**src/rtl/pipe_mux_reg.sv**
```systemverilog
// rtl/pipe_mux_reg.sv - N-way WIDTH-bit selector with registered output, stall/flush and valid.
// Optional sticky illegal-select flag enabled by macro PIPE_MUX_SEL_CHECK_EN.
module pipe_mux_reg #(
   parameter int WIDTH  = 32,
   parameter int NUM_IN = 4,
   parameter int SEL_W  = $clog2(NUM_IN)
) (
   input  logic                    clk,
   input  logic                    reset,
   input  logic [NUM_IN*WIDTH-1:0] in_data,
   input  logic [SEL_W-1:0]        sel,
   input  logic                    in_valid,
   input  logic                    stall,
   input  logic                    flush,
   output logic [WIDTH-1:0]        out_data,
   output logic                    out_valid,
   output logic                    sel_err
);

   generate
      if (NUM_IN < 2 || NUM_IN > 16) begin : g_bad_num_in
         $error("pipe_mux_reg: NUM_IN=%0d outside legal range 2..16", NUM_IN);
      end
   endgenerate

   logic [WIDTH-1:0] mux_data;
   logic             capture;

   // Selects with no matching input (sel >= NUM_IN) fall through to zero.
   always_comb begin
      mux_data = '0;
      for (int k = 0; k < NUM_IN; k++) begin
         if (sel == SEL_W'(k)) mux_data = in_data[k*WIDTH +: WIDTH];
      end
   end

   assign capture = !flush && !stall;

   always_ff @(posedge clk) begin
      if (reset) begin
         out_data  <= '0;
         out_valid <= 1'b0;
      end else if (flush) begin
         out_data  <= '0;
         out_valid <= 1'b0;
      end else if (!stall) begin
         out_data  <= mux_data;
         out_valid <= in_valid;
      end
   end

`ifdef PIPE_MUX_SEL_CHECK_EN
   logic sel_illegal;

   assign sel_illegal = (int'(sel) >= NUM_IN);

   always_ff @(posedge clk) begin
      if (reset) begin
         sel_err <= 1'b0;
      end else if (capture && in_valid && sel_illegal) begin
         sel_err <= 1'b1;
`ifndef SYNTHESIS
         $error("pipe_mux_reg: illegal select at %0t, sel=%0d", $time, sel);
`endif
      end
   end
`else
   assign sel_err = 1'b0;
`endif

endmodule
```
**config.mk**
```make
export PLATFORM = ihp-sg13g2
export DESIGN_NAME = pipe_mux_reg
export DESIGN_NICKNAME = d
export VERILOG_FILES = /design/src/rtl/pipe_mux_reg.sv
export SDC_FILE = /design/constraint.sdc
export NUM_CORES = 1
export LEC_CHECK = 0
export BUFFER_PORTS_ARGS = -buffer_cell sg13g2_buf_4
export CORE_UTILIZATION = 43
export CTS_BUF_LIST = sg13g2_buf_4 sg13g2_buf_8
export DETAILED_ROUTE_END_ITERATION = 10
export GPL_TIMING_DRIVEN = 0
export PLACE_DENSITY = 0.77
export SKIP_CTS_REPAIR_TIMING = 1
export SKIP_LAST_GASP = 1
export SYNTH_ARGS = -nofsm -noshare
export SYNTH_HDL_FRONTEND = slang
export SYNTH_SLANG_ARGS = --single-unit
```
**constraint.sdc**
```tcl
create_clock -name clk -period 0.8 [get_ports clk]
set_input_delay 0.04 -clock clk [delete_from_list [all_inputs] [get_ports clk]]
set_output_delay 0.04 -clock clk [all_outputs]
set_load 0.005 [all_outputs]
```
======== After elaboration in Yosys (flattened, before gate mapping) ========
Index checks and enable logic that the tools add are counted.
storage, ports and cells
  flip-flop bits (word level) ............. 33
  input port bits ......................... 135
  output and inout port bits .............. 34
  logic and storage cells ................. 11
operators by class
  equal/unequal tests ..................... 3
  multiplexer cells ....................... 4
  reductions and logical operators ........ 2
operators with widths
  kind                  number
  $mux W32              4
  $eq A2 B2 Y1 const B  2
  $eq A2 B1 Y1 const B  1
  $logic_not A2 Y1      1
  $reduce_or A2 Y1      1

======== Depth between registers and ports, before layout ========
Gate-level depths: netlist (run 1).
  depth in word-level cells ............... 5
  depth in mapped cells ................... 6
  mapped depth without buffers ............ 3

======== Least setup slack after synthesis (run 1) ========
No wires, ideal clock.
  kind .................................... input to register
  start ................................... input port sel[0]
  end ..................................... register out_data[19]
  library setup time ...................... 0.123 ns
  arrival ................................. 0.547 ns
  data required time ...................... 0.677 ns
  setup slack ............................. 0.130 ns
  stages .................................. 6
  buffers on the path ..................... 3
  path through ............................ buf_8 or3_1 buf_4 buf_8 o21ai_1 nor4_2
on the way
  cells in the longest elaborated chain, start to end .. 5
  elaborated cells between the ends (all ways) .. 8
  those cells by class .................... eq/ne (3); mux (4); reduce/logical (1)
ends and longest elaborated chain
  element                line  source
  from (decl)            11    input logic [SEL_W-1:0] sel,
  $logic_not A2 Y1       33    if (sel == SEL_W'(k)) mux_data = in_data[k*WIDTH +: WIDTH];
  $mux W32 (3 in a row)  33
  $mux W32 *             33
  to (signal assigned)   47    out_data <= mux_data;
  to (decl)              15    output logic [WIDTH-1:0] out_data,
Mark *: on every way between the ends. The rest lies on a longest branch, timed or not.
A chain may end at the register's enable or synchronous reset.

==> results of run 1 <==
layout make-up:
cell class / count / area (um^2) / share of cell area
clock buffer: 9 / 131 / 0.0162
sequential: 33 / 1620 / 0.201
buffer: 26 / 499 / 0.0620
multi-input combinational: 211 / 2730 / 0.339
tie: 34 / 247 / 0.0306
clock inverter: 7 / 38.1 / 0.00473
inverter: 1 / 10.9 / 0.00135
timing repair buffer: 192 / 2780 / 0.345
state kept, by name, summed over array words and instances (netlist names):
| signal | flops |
|---|---|
| out_data | 32 |
| out_valid | 1 |
per-layer routing:
metal | track usage | vias up | wire [um]
Metal5 | 0 | - | 0
Metal2 | 0.247 | 1224 | 7900
Metal3 | 0.166 | 64 | 6770
Metal4 | 0.00117 | 0 | 339
Metal1 | - | 1432 | -
critical path: cells and delay by family:
kind	cells	cell delay [ns]
and+or+nand+nor	3	0.29
buffers and inverters	7	0.55
stage by stage:
stage	hold slack (ns)	std cells	TNS, ns	power, mW	utilization
detailed placement	0.228	496	-21.30	3.42	0.713
global placement	0.223	471	-0.342	3.37	0.696
floorplan	0.153	305	0	2.84	-
global route	0.0252	513	-0.000719	4.54	0.747
CTS	-0.0159	512	-13.62	4.32	0.728
finish	0.0268	513	0	4.35	0.747
cells in the mapped netlist, drive strengths merged:
library cell	n
a21oi	1
buf	26
dfrbpq	33
inv	1
mux2	32
nand2	1
nand2b	16
nand3b	1
nor2	33
nor2b	28
nor3	32
nor4	32
o21ai	32
or2	2
or3	1
tiehi	1
tielo	1
cell families after synthesis:
kind of cell	after synthesis
AND/OR/NAND/NOR	146
AO/OA/AOI/OAI	33
flip-flops	33
multiplexers	32
buffers and inverters	27
other	2
power by group through the flow:
| stage | sequential [mW] | clock [mW] | combinational (mW) |
|---|---|---|---|
| floorplan | 2.37 | 0 | 0.472 |
| global placement | 2.37 | 0 | 1.00 |
| detailed placement | 2.37 | 0 | 1.05 |
| CTS | 2.34 | 0.923 | 1.05 |
| global route | 2.35 | 1.01 | 1.18 |
| finish | 2.34 | 0.904 | 1.10 |
path summary, 6_finish.rpt:
kind,depth (start not counted),slack (ns),endpoint
setup / recovery,10,0.03,out_data[3]$_SDFFE_PP0N_
hold / removal,3,0.03,out_data[11]$_SDFFE_PP0N_
hold reg to reg,2,0.31,out_valid$_SDFFE_PP0N_
setup reg to reg,3,0.22,out_data[14]$_SDFFE_PP0N_
cell usage in the layout (no fill, tap or decap), drive strengths merged:
cell	Yosys	layout
mux2	32	32
nor2	33	33
a21oi	1	1
dfrbpq	33	33
nor2b	28	28
dlygate4sd3	0	1
nor3	32	32
nand2b	16	16
or3	1	1
inv	1	8
nand3b	1	1
tiehi	1	33
tielo	1	1
nand2	1	1
o21ai	32	32
buf	26	226
or2	2	2
nor4	32	32
==> results by group, run 1 <==
Setup path
  • Worst Setup Start Kind: primary input
  • CP Cell Sequence: buf_4, buf_8, buf_8, or2_2, buf_8, buf_8, buf_16, buf_8, nor3_2, nor4_2
  • Cell mode on critical path: buf_8
  • Worst r2r src: out_data[14]$_SDFFE_PP0N_
  • Critical Path RT: 0.91 ns
  • Crit path max fanout: 8
  • CP Class: in2reg
  • CP startpoint: stall
  • Crit. End Element: flip-flop
  • Critical path's slowest cell: or2_2
  • Max incr delay on CP: 0.14 ns
  • Crit path DAT: 0.88 ns

Pwr
  • Switching Fraction: 0.204
  • Internal power: 3.46 mW
  • Flop pwr share: 0.539
  • Power Density: 540 nW/um^2
  • Power share of the clock group: 0.208
  • Power share of the combinational group: 0.254
  • Leakage: 246 nW
  • Peak VDD IR: 6.53 mV
  • P_sw: 0.888 mW

Detailed routing
  • Initial drt markers: 188
  • Total Wirelength: 15.0 mm
  • Post-DRT Antenna Nets: 0
  • Via count: 2720
  • Initial DRT Pass Iterations: 5
  • Vias per inst: 5.30
  • Drc violations: 0
  • WL per Instance: 29.3 um

Synthesis
  • Synthesized area per cell: 17.8 um^2
  • Yosys warns: 1
  • Sequential-to-total area share from yosys stat: 0.333
  • Simple-gate share of the synthesized area: 0.378
  • Mapped Cells: 273
  • Post-synth top area share: 0.333
  • Largest cells by area after synthesis: dfrbpq_1 33%, nor4_2 13%, mux2_1 12%, nor3_2 8.4%, o21ai_1 6.0%
  • Complex-gate fraction of the synthesized area: 0.0616
  • Xor and xnor fraction of the mapped netlist area: 0
  • Synthesized area: 4860 um^2
  • Netlist cell types: 24
  • Largest family of logic cells by synthesized area: simple AND/OR/NAND/NOR gates
  • Mux cell area share after synthesis: 0.119
  • Synth Register Bits: 33
  • Cell taking the most area after synthesis: dfrbpq_1

Floorplan
  • # rows: 27
  • IO Count: 169
  • Initial core utilization: 0.451
  • Die X: 141 um
  • Die Height: 141 um
  • Full die area: 20000 um^2
  • Tap Cells: 0
  • Core ar.: 10800 um^2

Global routing
  • Total gr overflow: 0
  • Gr usage total: 0.101
  • Vias in the first global route: 3089
  • Global-route wire length before repair: 22.0 mm
  • Largest net degree at the start of global routing: 9
  • Initial antenna violation count: 0

STA
  • Final min period: 0.768 ns
  • Pins over their fanout limit: 0
  • Peak Freq: 1300 MHz
  • Relative slew slack: 0.901
  • Final setup fails: 0
  • Least-Margin Pin Slew: 0.249 ns
  • Hold Vio Cnt, Final: 0
  • RSZ-0062 raised after global routing: yes
  • Final worst clock skew: 0 ns
  • Period utilization: 0.960
  • Final Worst Setup Slack: 0.0319 ns
  • Max-slew violations: 0

Clock network
  • Clk buf depth: 2
  • CTS Buf Count: 9
  • Htree depth: 3
  • Root Buffer: buf_4
  • CTS tree: done
  • Clock Latency Late Sink: 0.22 ns
  • Clock sinks: 33
  • Clock transition at path regs: 0.04 ns

Layout
  • Fin area: 8050 um^2
  • Layout fillers: 506
  • Ratio of cells with drive above 1 in the final layout: 0.536
  • Area growth syn-to-layout: 65.7%
  • Nets: 643
  • Antenna cells: 0

Placed design
  • Final RePlAce weighted congestion: 0.589
  • Number of buffers added on ports: 166
  • Placed instance area: 7680 um^2
  • HPWL Detailed: 12.7 mm
  • Place WS: -0.762 ns

Hold path
  • Worst min path class: in2reg
  • Worst hold start: in_data[43]

Outcome
  • Status: completed

Flow run
  • Maxcap violations: 0
Power figures use the tool's default switching activity.
==> run 2, diff against run 1 <==
- BUFFER_PORTS_ARGS: -buffer_cell sg13g2_buf_4 -> -buffer_cell sg13g2_buf_2
- CORE_MARGIN: default -> 20
- CORE_UTILIZATION: 43 -> 50
- PLACE_DENSITY: 0.77 -> 0.85
- clock period: 0.8 -> 0.99 ns (I/O delays scaled with it)
==> run 2 against run 1 <==
Compared with the run above:
- global-route usage up 0.086 points
- via count grew 0.29%
- sequential share of layout area up 2.9 points
- die area shrank 3.8%
- combinational power decreased by 34%
- wire length fell by 3.2%
- utilization rose by 0.80 points
- register-to-register slack gained 0.21 ns
- clock-buffer cell count is the same
- first-iteration DRC count decreased by 18%
- final cell count fell by 0.19%
- clock power fell by 22%
==> results by group, run 2 (same netlist as run 1, synthesis figures left out) <==
Outcome
  • Status: completed

Layout
  • Area growth syn-to-layout: 44.5%
  • Ratio of cells with drive above 1 in the final layout: 0.525 (-0.0107)
  • Antenna cells: 0 (unchanged)
  • Most flop-heavy register: out_data
  • Fin area: 7020 um^2 (-13%)
  • Max reg flops: 32 (unchanged)
  • Final Non-Filler Cells: 512 (-0.19%)
  • Commonest cells after routing, fill and taps aside: 179 x buf_2, 33 x nor2_1, 33 x dfrbpq_1, 33 x tiehi
  • Most common cell after layout, fill and taps aside: buf_2
  • Biggest regs: out_data x32, out_valid x1
  • Layout Utilization: 0.755 (+0.00798)
  • Nets: 642 (-0.16%)
  • Layout fillers: 418 (-17%)

Global routing
  • Vias in the first global route: 2931 (-5.1%)
  • Largest net degree at the start of global routing: 9 (unchanged)
  • Total gr overflow: 0 (unchanged)
  • Initial antenna violation count: 0 (unchanged)
  • Gr usage total: 0.102 (+0.000858)
  • Global-route wire length before repair: 21.6 mm (-2.0%)

STA
  • Pins over their fanout limit: 0 (unchanged)
  • Hold Vio Cnt, Final: 0 (unchanged)
  • Least-Margin Pin Slew: 0.276 ns (+0.0268 ns)
  • Max-slew violations: 0 (unchanged)
  • Relative slew slack: 0.890 (-0.0107)
  • Final setup fails: 0 (unchanged)
  • Final worst clock skew: 0 ns (unchanged)
  • Peak Freq: 1080 MHz
  • Setup TNS Final: 0 ns (unchanged)
  • Final min period: 0.930 ns
  • Period utilization: 0.939
  • RSZ-0062 raised after global routing: no

Detailed routing
  • Post-DRT Antenna Nets: 0 (unchanged)
  • Total Wirelength: 14.5 mm (-3.2%)
  • WL per Instance: 28.4 um (-3.0%)
  • Via count: 2728 (+0.29%)
  • WL Metal4: 325 um (-4.1%)
  • Initial drt markers: 155 (-18%)
  • Metal2 wire length: 7.87 mm (-0.33%)
  • Initial DRT Pass Iterations: 4 (-1)
  • Drc violations: 0 (unchanged)
  • WL Metal3: 6.33 mm (-6.5%)
  • Vias per inst: 5.33 (+0.49%)

Placed design
  • Inst Count DP: 496 (unchanged)
  • Final RePlAce weighted congestion: 0.612 (+3.8%)
  • Number of buffers added on ports: 166 (unchanged)
  • HPWL Detailed: 12.4 mm (-2.1%)
  • Placed instance area: 6780 um^2 (-12%)

Floorplan
  • IO Count: 169 (unchanged)
  • Die Height: 139 um (-1.9%)
  • Core ar.: 9300 um^2 (-14%)
  • # rows: 25 (-7.4%)
  • Die X: 139 um (-1.9%)
  • Initial core utilization: 0.523 (+0.0717)
  • Full die area: 19200 um^2 (-3.8%)
  • Tap Cells: 0 (unchanged)

Clock network
  • Clock Latency Late Sink: 0.22 ns (about the same)
  • CTS tree: done
  • CTS Buf Count: 9 (unchanged)
  • Clk buf depth: 2 (unchanged)
  • Root Buffer: buf_4
  • Htree depth: 3 (unchanged)
  • Clock sinks: 33 (unchanged)
  • Clock transition at path regs: 0.04 ns (about the same)

Setup path
  • Critical path's slowest cell: buf_2
  • CP Class: in2reg
  • Worst Setup Start Kind: primary input
  • Max incr delay on CP: 0.16 ns (+0.02 ns)
  • Critical Path RT: 1.07 ns (+0.16 ns)
  • Crit. End Element: flip-flop
  • Crit path max fanout: 8 (unchanged)
  • Crit path DAT: 1.01 ns (+0.13 ns)
  • CP Cell Sequence: buf_8, buf_8, buf_2, inv_4, buf_2, buf_8, buf_2, nor3_1, nor4_2

Hold path
  • Worst min path class: in2reg

Pwr
  • Leakage: 197 nW (-20%)
  • Peak VDD IR: 4.96 mV (-24%)
  • Power Density: 473 nW/um^2 (-12%)

Flow run
  • Maxcap violations: 0 (unchanged)
run 2: worst paths after layout:
path	start	endpoint	slack (ns)	depth (start not counted)
hold reg to reg	out_valid$_SDFFE_PP0N_	out_valid$_SDFFE_PP0N_	0.31	2
hold / removal	in_valid	out_valid$_SDFFE_PP0N_	0.008	3
setup reg to reg	out_data[8]$_SDFFE_PP0N_	out_data[8]$_SDFFE_PP0N_	0.43	3
setup / recovery	sel[0]	out_data[19]$_SDFFE_PP0N_	0.06	9
run 2: stage by stage:
stage | setup WS (ns) | total power, mW | hold slack (ns)
5_1_grt | 0.0165 | 3.45 | 0.00558
3_5_place_dp | -0.575 | 2.62 | 0.237
3_3_place_gp | 0.164 | 2.57 | 0.233
2_1_floorplan | 0.311 | 2.29 | 0.163
4_1_cts | -0.341 | 3.32 | -0.000399
6_report | 0.0599 | 3.32 | 0.00789
run 2: where the power goes:
group / internal (mW) / switching [mW] / total (mW)
Combinational: 0.409 / 0.314 / 0.723
Sequential: 1.87 / 0.0192 / 1.89
Clock: 0.354 / 0.350 / 0.705
Total: 2.64 / 0.684 / 3.32
run 2: final cells by class:
class / count / area (um^2) / area share
inverters: 1 / 10.9 / 0.00155
repair buffers: 191 / 1750 / 0.249
clock inverters: 7 / 38.1 / 0.00543
multi-input cells: 211 / 2730 / 0.389
flip-flops and latches: 33 / 1620 / 0.230
clock buffers: 9 / 131 / 0.0186
plain buffers: 26 / 499 / 0.0711
tie cells: 34 / 247 / 0.0351
run 2: worst max-delay path: cells and delay by family:
kind | cells | cell delay [ns]
buffers and inverters | 7 | 0.77
and+or+nand+nor | 2 | 0.21
run 2: metal layers:
metal,share of wire,GRT usage,up-vias
Metal1,-,-,1427
Metal3,0.44,0.159,71
Metal2,0.54,0.262,1230
Metal5,0,0,-
Metal4,0.022,0,0
==> run 3, diff against run 2 <==
- CORE_ASPECT_RATIO: default -> 1.4
- CORE_UTILIZATION: 50 -> 30
- PLACE_DENSITY: 0.85 -> 0.54
==> run 3 against run 2 <==
Compared with the run above:
- register-to-register slack is essentially flat
- sequential share of layout area decreased by 0.36 points
- highest routed layer unchanged
- final area up 1.6%
- clock skew stayed put
- utilization decreased by 30 points
- critical path depth unchanged
- critical endpoint is now out_data[4]$_SDFFE_PP0N_
- setup slack barely moved
- clock-buffer cell count is the same
- via count down 5.0%
- critical path type unchanged
==> results by group, run 3 (same netlist as run 1, synthesis figures left out) <==
Layout
  • Max reg flops: 32 (unchanged)
  • Layout fillers: 1011 (+140%)
  • Layout Utilization: 0.452 (-0.303)
  • Footprint of the multi-input gates: 2720 um^2 (-0.40%)
  • Commonest cells after routing, fill and taps aside: 179 x buf_2, 33 x nor2_1, 33 x dfrbpq_1, 33 x tiehi
  • Biggest regs: out_data x32, out_valid x1
  • Final Non-Filler Cells: 512 (unchanged)
  • Antenna cells: 0 (unchanged)
  • Ratio of cells with drive above 1 in the final layout: 0.527 (+0.00195)
  • Most flop-heavy register: out_data
  • Area growth syn-to-layout: 46.8%
  • Sequential Area: 1620 um^2 (unchanged)
  • Fin area: 7130 um^2 (+1.6%)
  • Most common cell after layout, fill and taps aside: buf_2
  • Nets: 642 (unchanged)

Setup path
  • Top cell family by delay on the critical path: buffers and inverters
  • Critical Path RT: 1.03 ns (-0.04 ns)
  • Crit path max fanout: 8 (unchanged)
  • Crit path DAT: 0.97 ns (-0.04 ns)
  • Reg-to-reg setup timing slack: 0.44 ns (about the same)
  • CP Class: in2reg
  • Critical path's slowest cell: buf_1
  • Crit. End Element: flip-flop
  • Cell mode on critical path: buf_8
  • CP Cell Sequence: buf_2, buf_8, buf_4, nand2b_1, buf_8, buf_8, buf_1, nor2_1, nor4_2
  • Buf/Inv on CP: 6 (-1)
  • Worst Setup Start Kind: primary input
  • Max incr delay on CP: 0.18 ns (+0.02 ns)

Global routing
  • Largest net degree at the start of global routing: 9 (unchanged)
  • Total gr overflow: 0 (unchanged)
  • Global-route wire length before repair: 22.9 mm (+6.1%)
  • Gr usage total: 0.0775 (-0.0246)
  • Vias in the first global route: 2936 (+0.17%)
  • Initial antenna violation count: 0 (unchanged)

STA
  • Least-Margin Pin Slew: 0.256 ns (-0.0206 ns)
  • Max-slew violations: 0 (unchanged)
  • Setup TNS Final: 0 ns (unchanged)
  • Peak Freq: 1070 MHz (about the same)
  • Final worst clock skew: 0 ns (unchanged)
  • Pins over their fanout limit: 0 (unchanged)
  • Fin Hold WS: 0.0627 ns (+0.0548 ns)
  • Period utilization: 0.940 (about the same)
  • RSZ-0062 raised after global routing: no
  • Final min period: 0.931 ns (+0.000409 ns)
  • Hold Vio Cnt, Final: 0 (unchanged)
  • Relative slew slack: 0.898 (+0.00822)
  • Final setup fails: 0 (unchanged)

Pwr
  • Peak VDD IR: 6.39 mV (+29%)
  • Power Density: 525 nW/um^2 (+11%)
  • Leakage: 579 nW (+190%)

Floorplan
  • Die X: 148 um (+6.5%)
  • Full die area: 28100 um^2 (+46%)
  • # rows: 39 (+56%)
  • Core ar.: 15800 um^2 (+70%)
  • Tap Cells: 0 (unchanged)
  • Die Height: 191 um (+38%)
  • Initial core utilization: 0.308 (-0.215)
  • IO Count: 169 (unchanged)

Clock network
  • CTS Buf Count: 9 (unchanged)
  • Clock transition at path regs: 0.03 ns (about the same)
  • Clk buf depth: 2 (unchanged)
  • Root Buffer: buf_8
  • Htree depth: 3 (unchanged)
  • CTS tree: done
  • Clock Latency Late Sink: 0.17 ns (-0.05 ns)
  • Clock sinks: 33 (unchanged)

Placed design
  • Placed instance area: 6780 um^2 (unchanged)
  • Final RePlAce weighted congestion: 0.571 (-6.6%)
  • Inst Count DP: 496 (unchanged)
  • HPWL Detailed: 13.5 mm (+8.9%)
  • Number of buffers added on ports: 166 (unchanged)

Detailed routing
  • Drc violations: 0 (unchanged)
  • Via count: 2592 (-5.0%)
  • Post-DRT Antenna Nets: 0 (unchanged)
  • Initial DRT Pass Iterations: 4 (unchanged)
  • Initial drt markers: 109 (-30%)
  • Total Wirelength: 15.9 mm (+9.2%)
  • WL per Instance: 31.0 um (+9.2%)
  • Vias per inst: 5.06 (-5.0%)

Flow run
  • Maxcap violations: 0 (unchanged)

Outcome
  • Status: completed

Hold path
  • Worst min path class: in2reg
==> run 3: layer usage <==
| metal | global-route usage | routed length [um] | vias to the layer above |
|---|---|---|---|
| Metal5 | 0 | 0 | - |
| Metal4 | 0.000657 | 197 | 0 |
| Metal3 | 0.110 | 6320 | 22 |
| Metal2 | 0.211 | 9350 | 1137 |
| Metal1 | - | - | 1433 |
==> run 3: layout make-up <==
cell class                 instances  area share
sequential                        33       0.227
buffer                            26      0.0699
multi-input combinational        211       0.381
clock buffer                       9      0.0298
tie                               34      0.0346
clock inverter                     7     0.00534
timing repair buffer             191       0.251
inverter                           1     0.00153
==> run 3: path summary, 6_finish.rpt <==
kind / cells after the start / endpoint / start
worst min-delay path: 3 / out_valid$_SDFFE_PP0N_ / in_valid
worst max register to register: 3 / out_data[8]$_SDFFE_PP0N_ / out_data[8]$_SDFFE_PP0N_
worst min register to register: 2 / out_valid$_SDFFE_PP0N_ / out_valid$_SDFFE_PP0N_
worst max-delay path: 9 / out_data[4]$_SDFFE_PP0N_ / stall
==> run 3: stage by stage <==
stage	setup WS (ns)	power (mW)
floorplan	0.311	2.29
global placement	0.120	2.60
detailed placement	-0.666	2.63
CTS	-0.499	3.77
global route	0.0127	3.91
finish	0.0595	3.75
==> run 3: power breakdown <==
part	internal, mW	switching (mW)	total (mW)
Sequential	1.88	0.0184	1.90
Clock	0.688	0.425	1.11
Combinational	0.417	0.319	0.736
==> run 3: tightest hold or removal path, delay by kind of cell <==
kind                   cells  cell delay [ns]
AOI/OAI and AO/OA          1             0.06
and+or+nand+nor            1             0.03
buffers and inverters      1             0.06
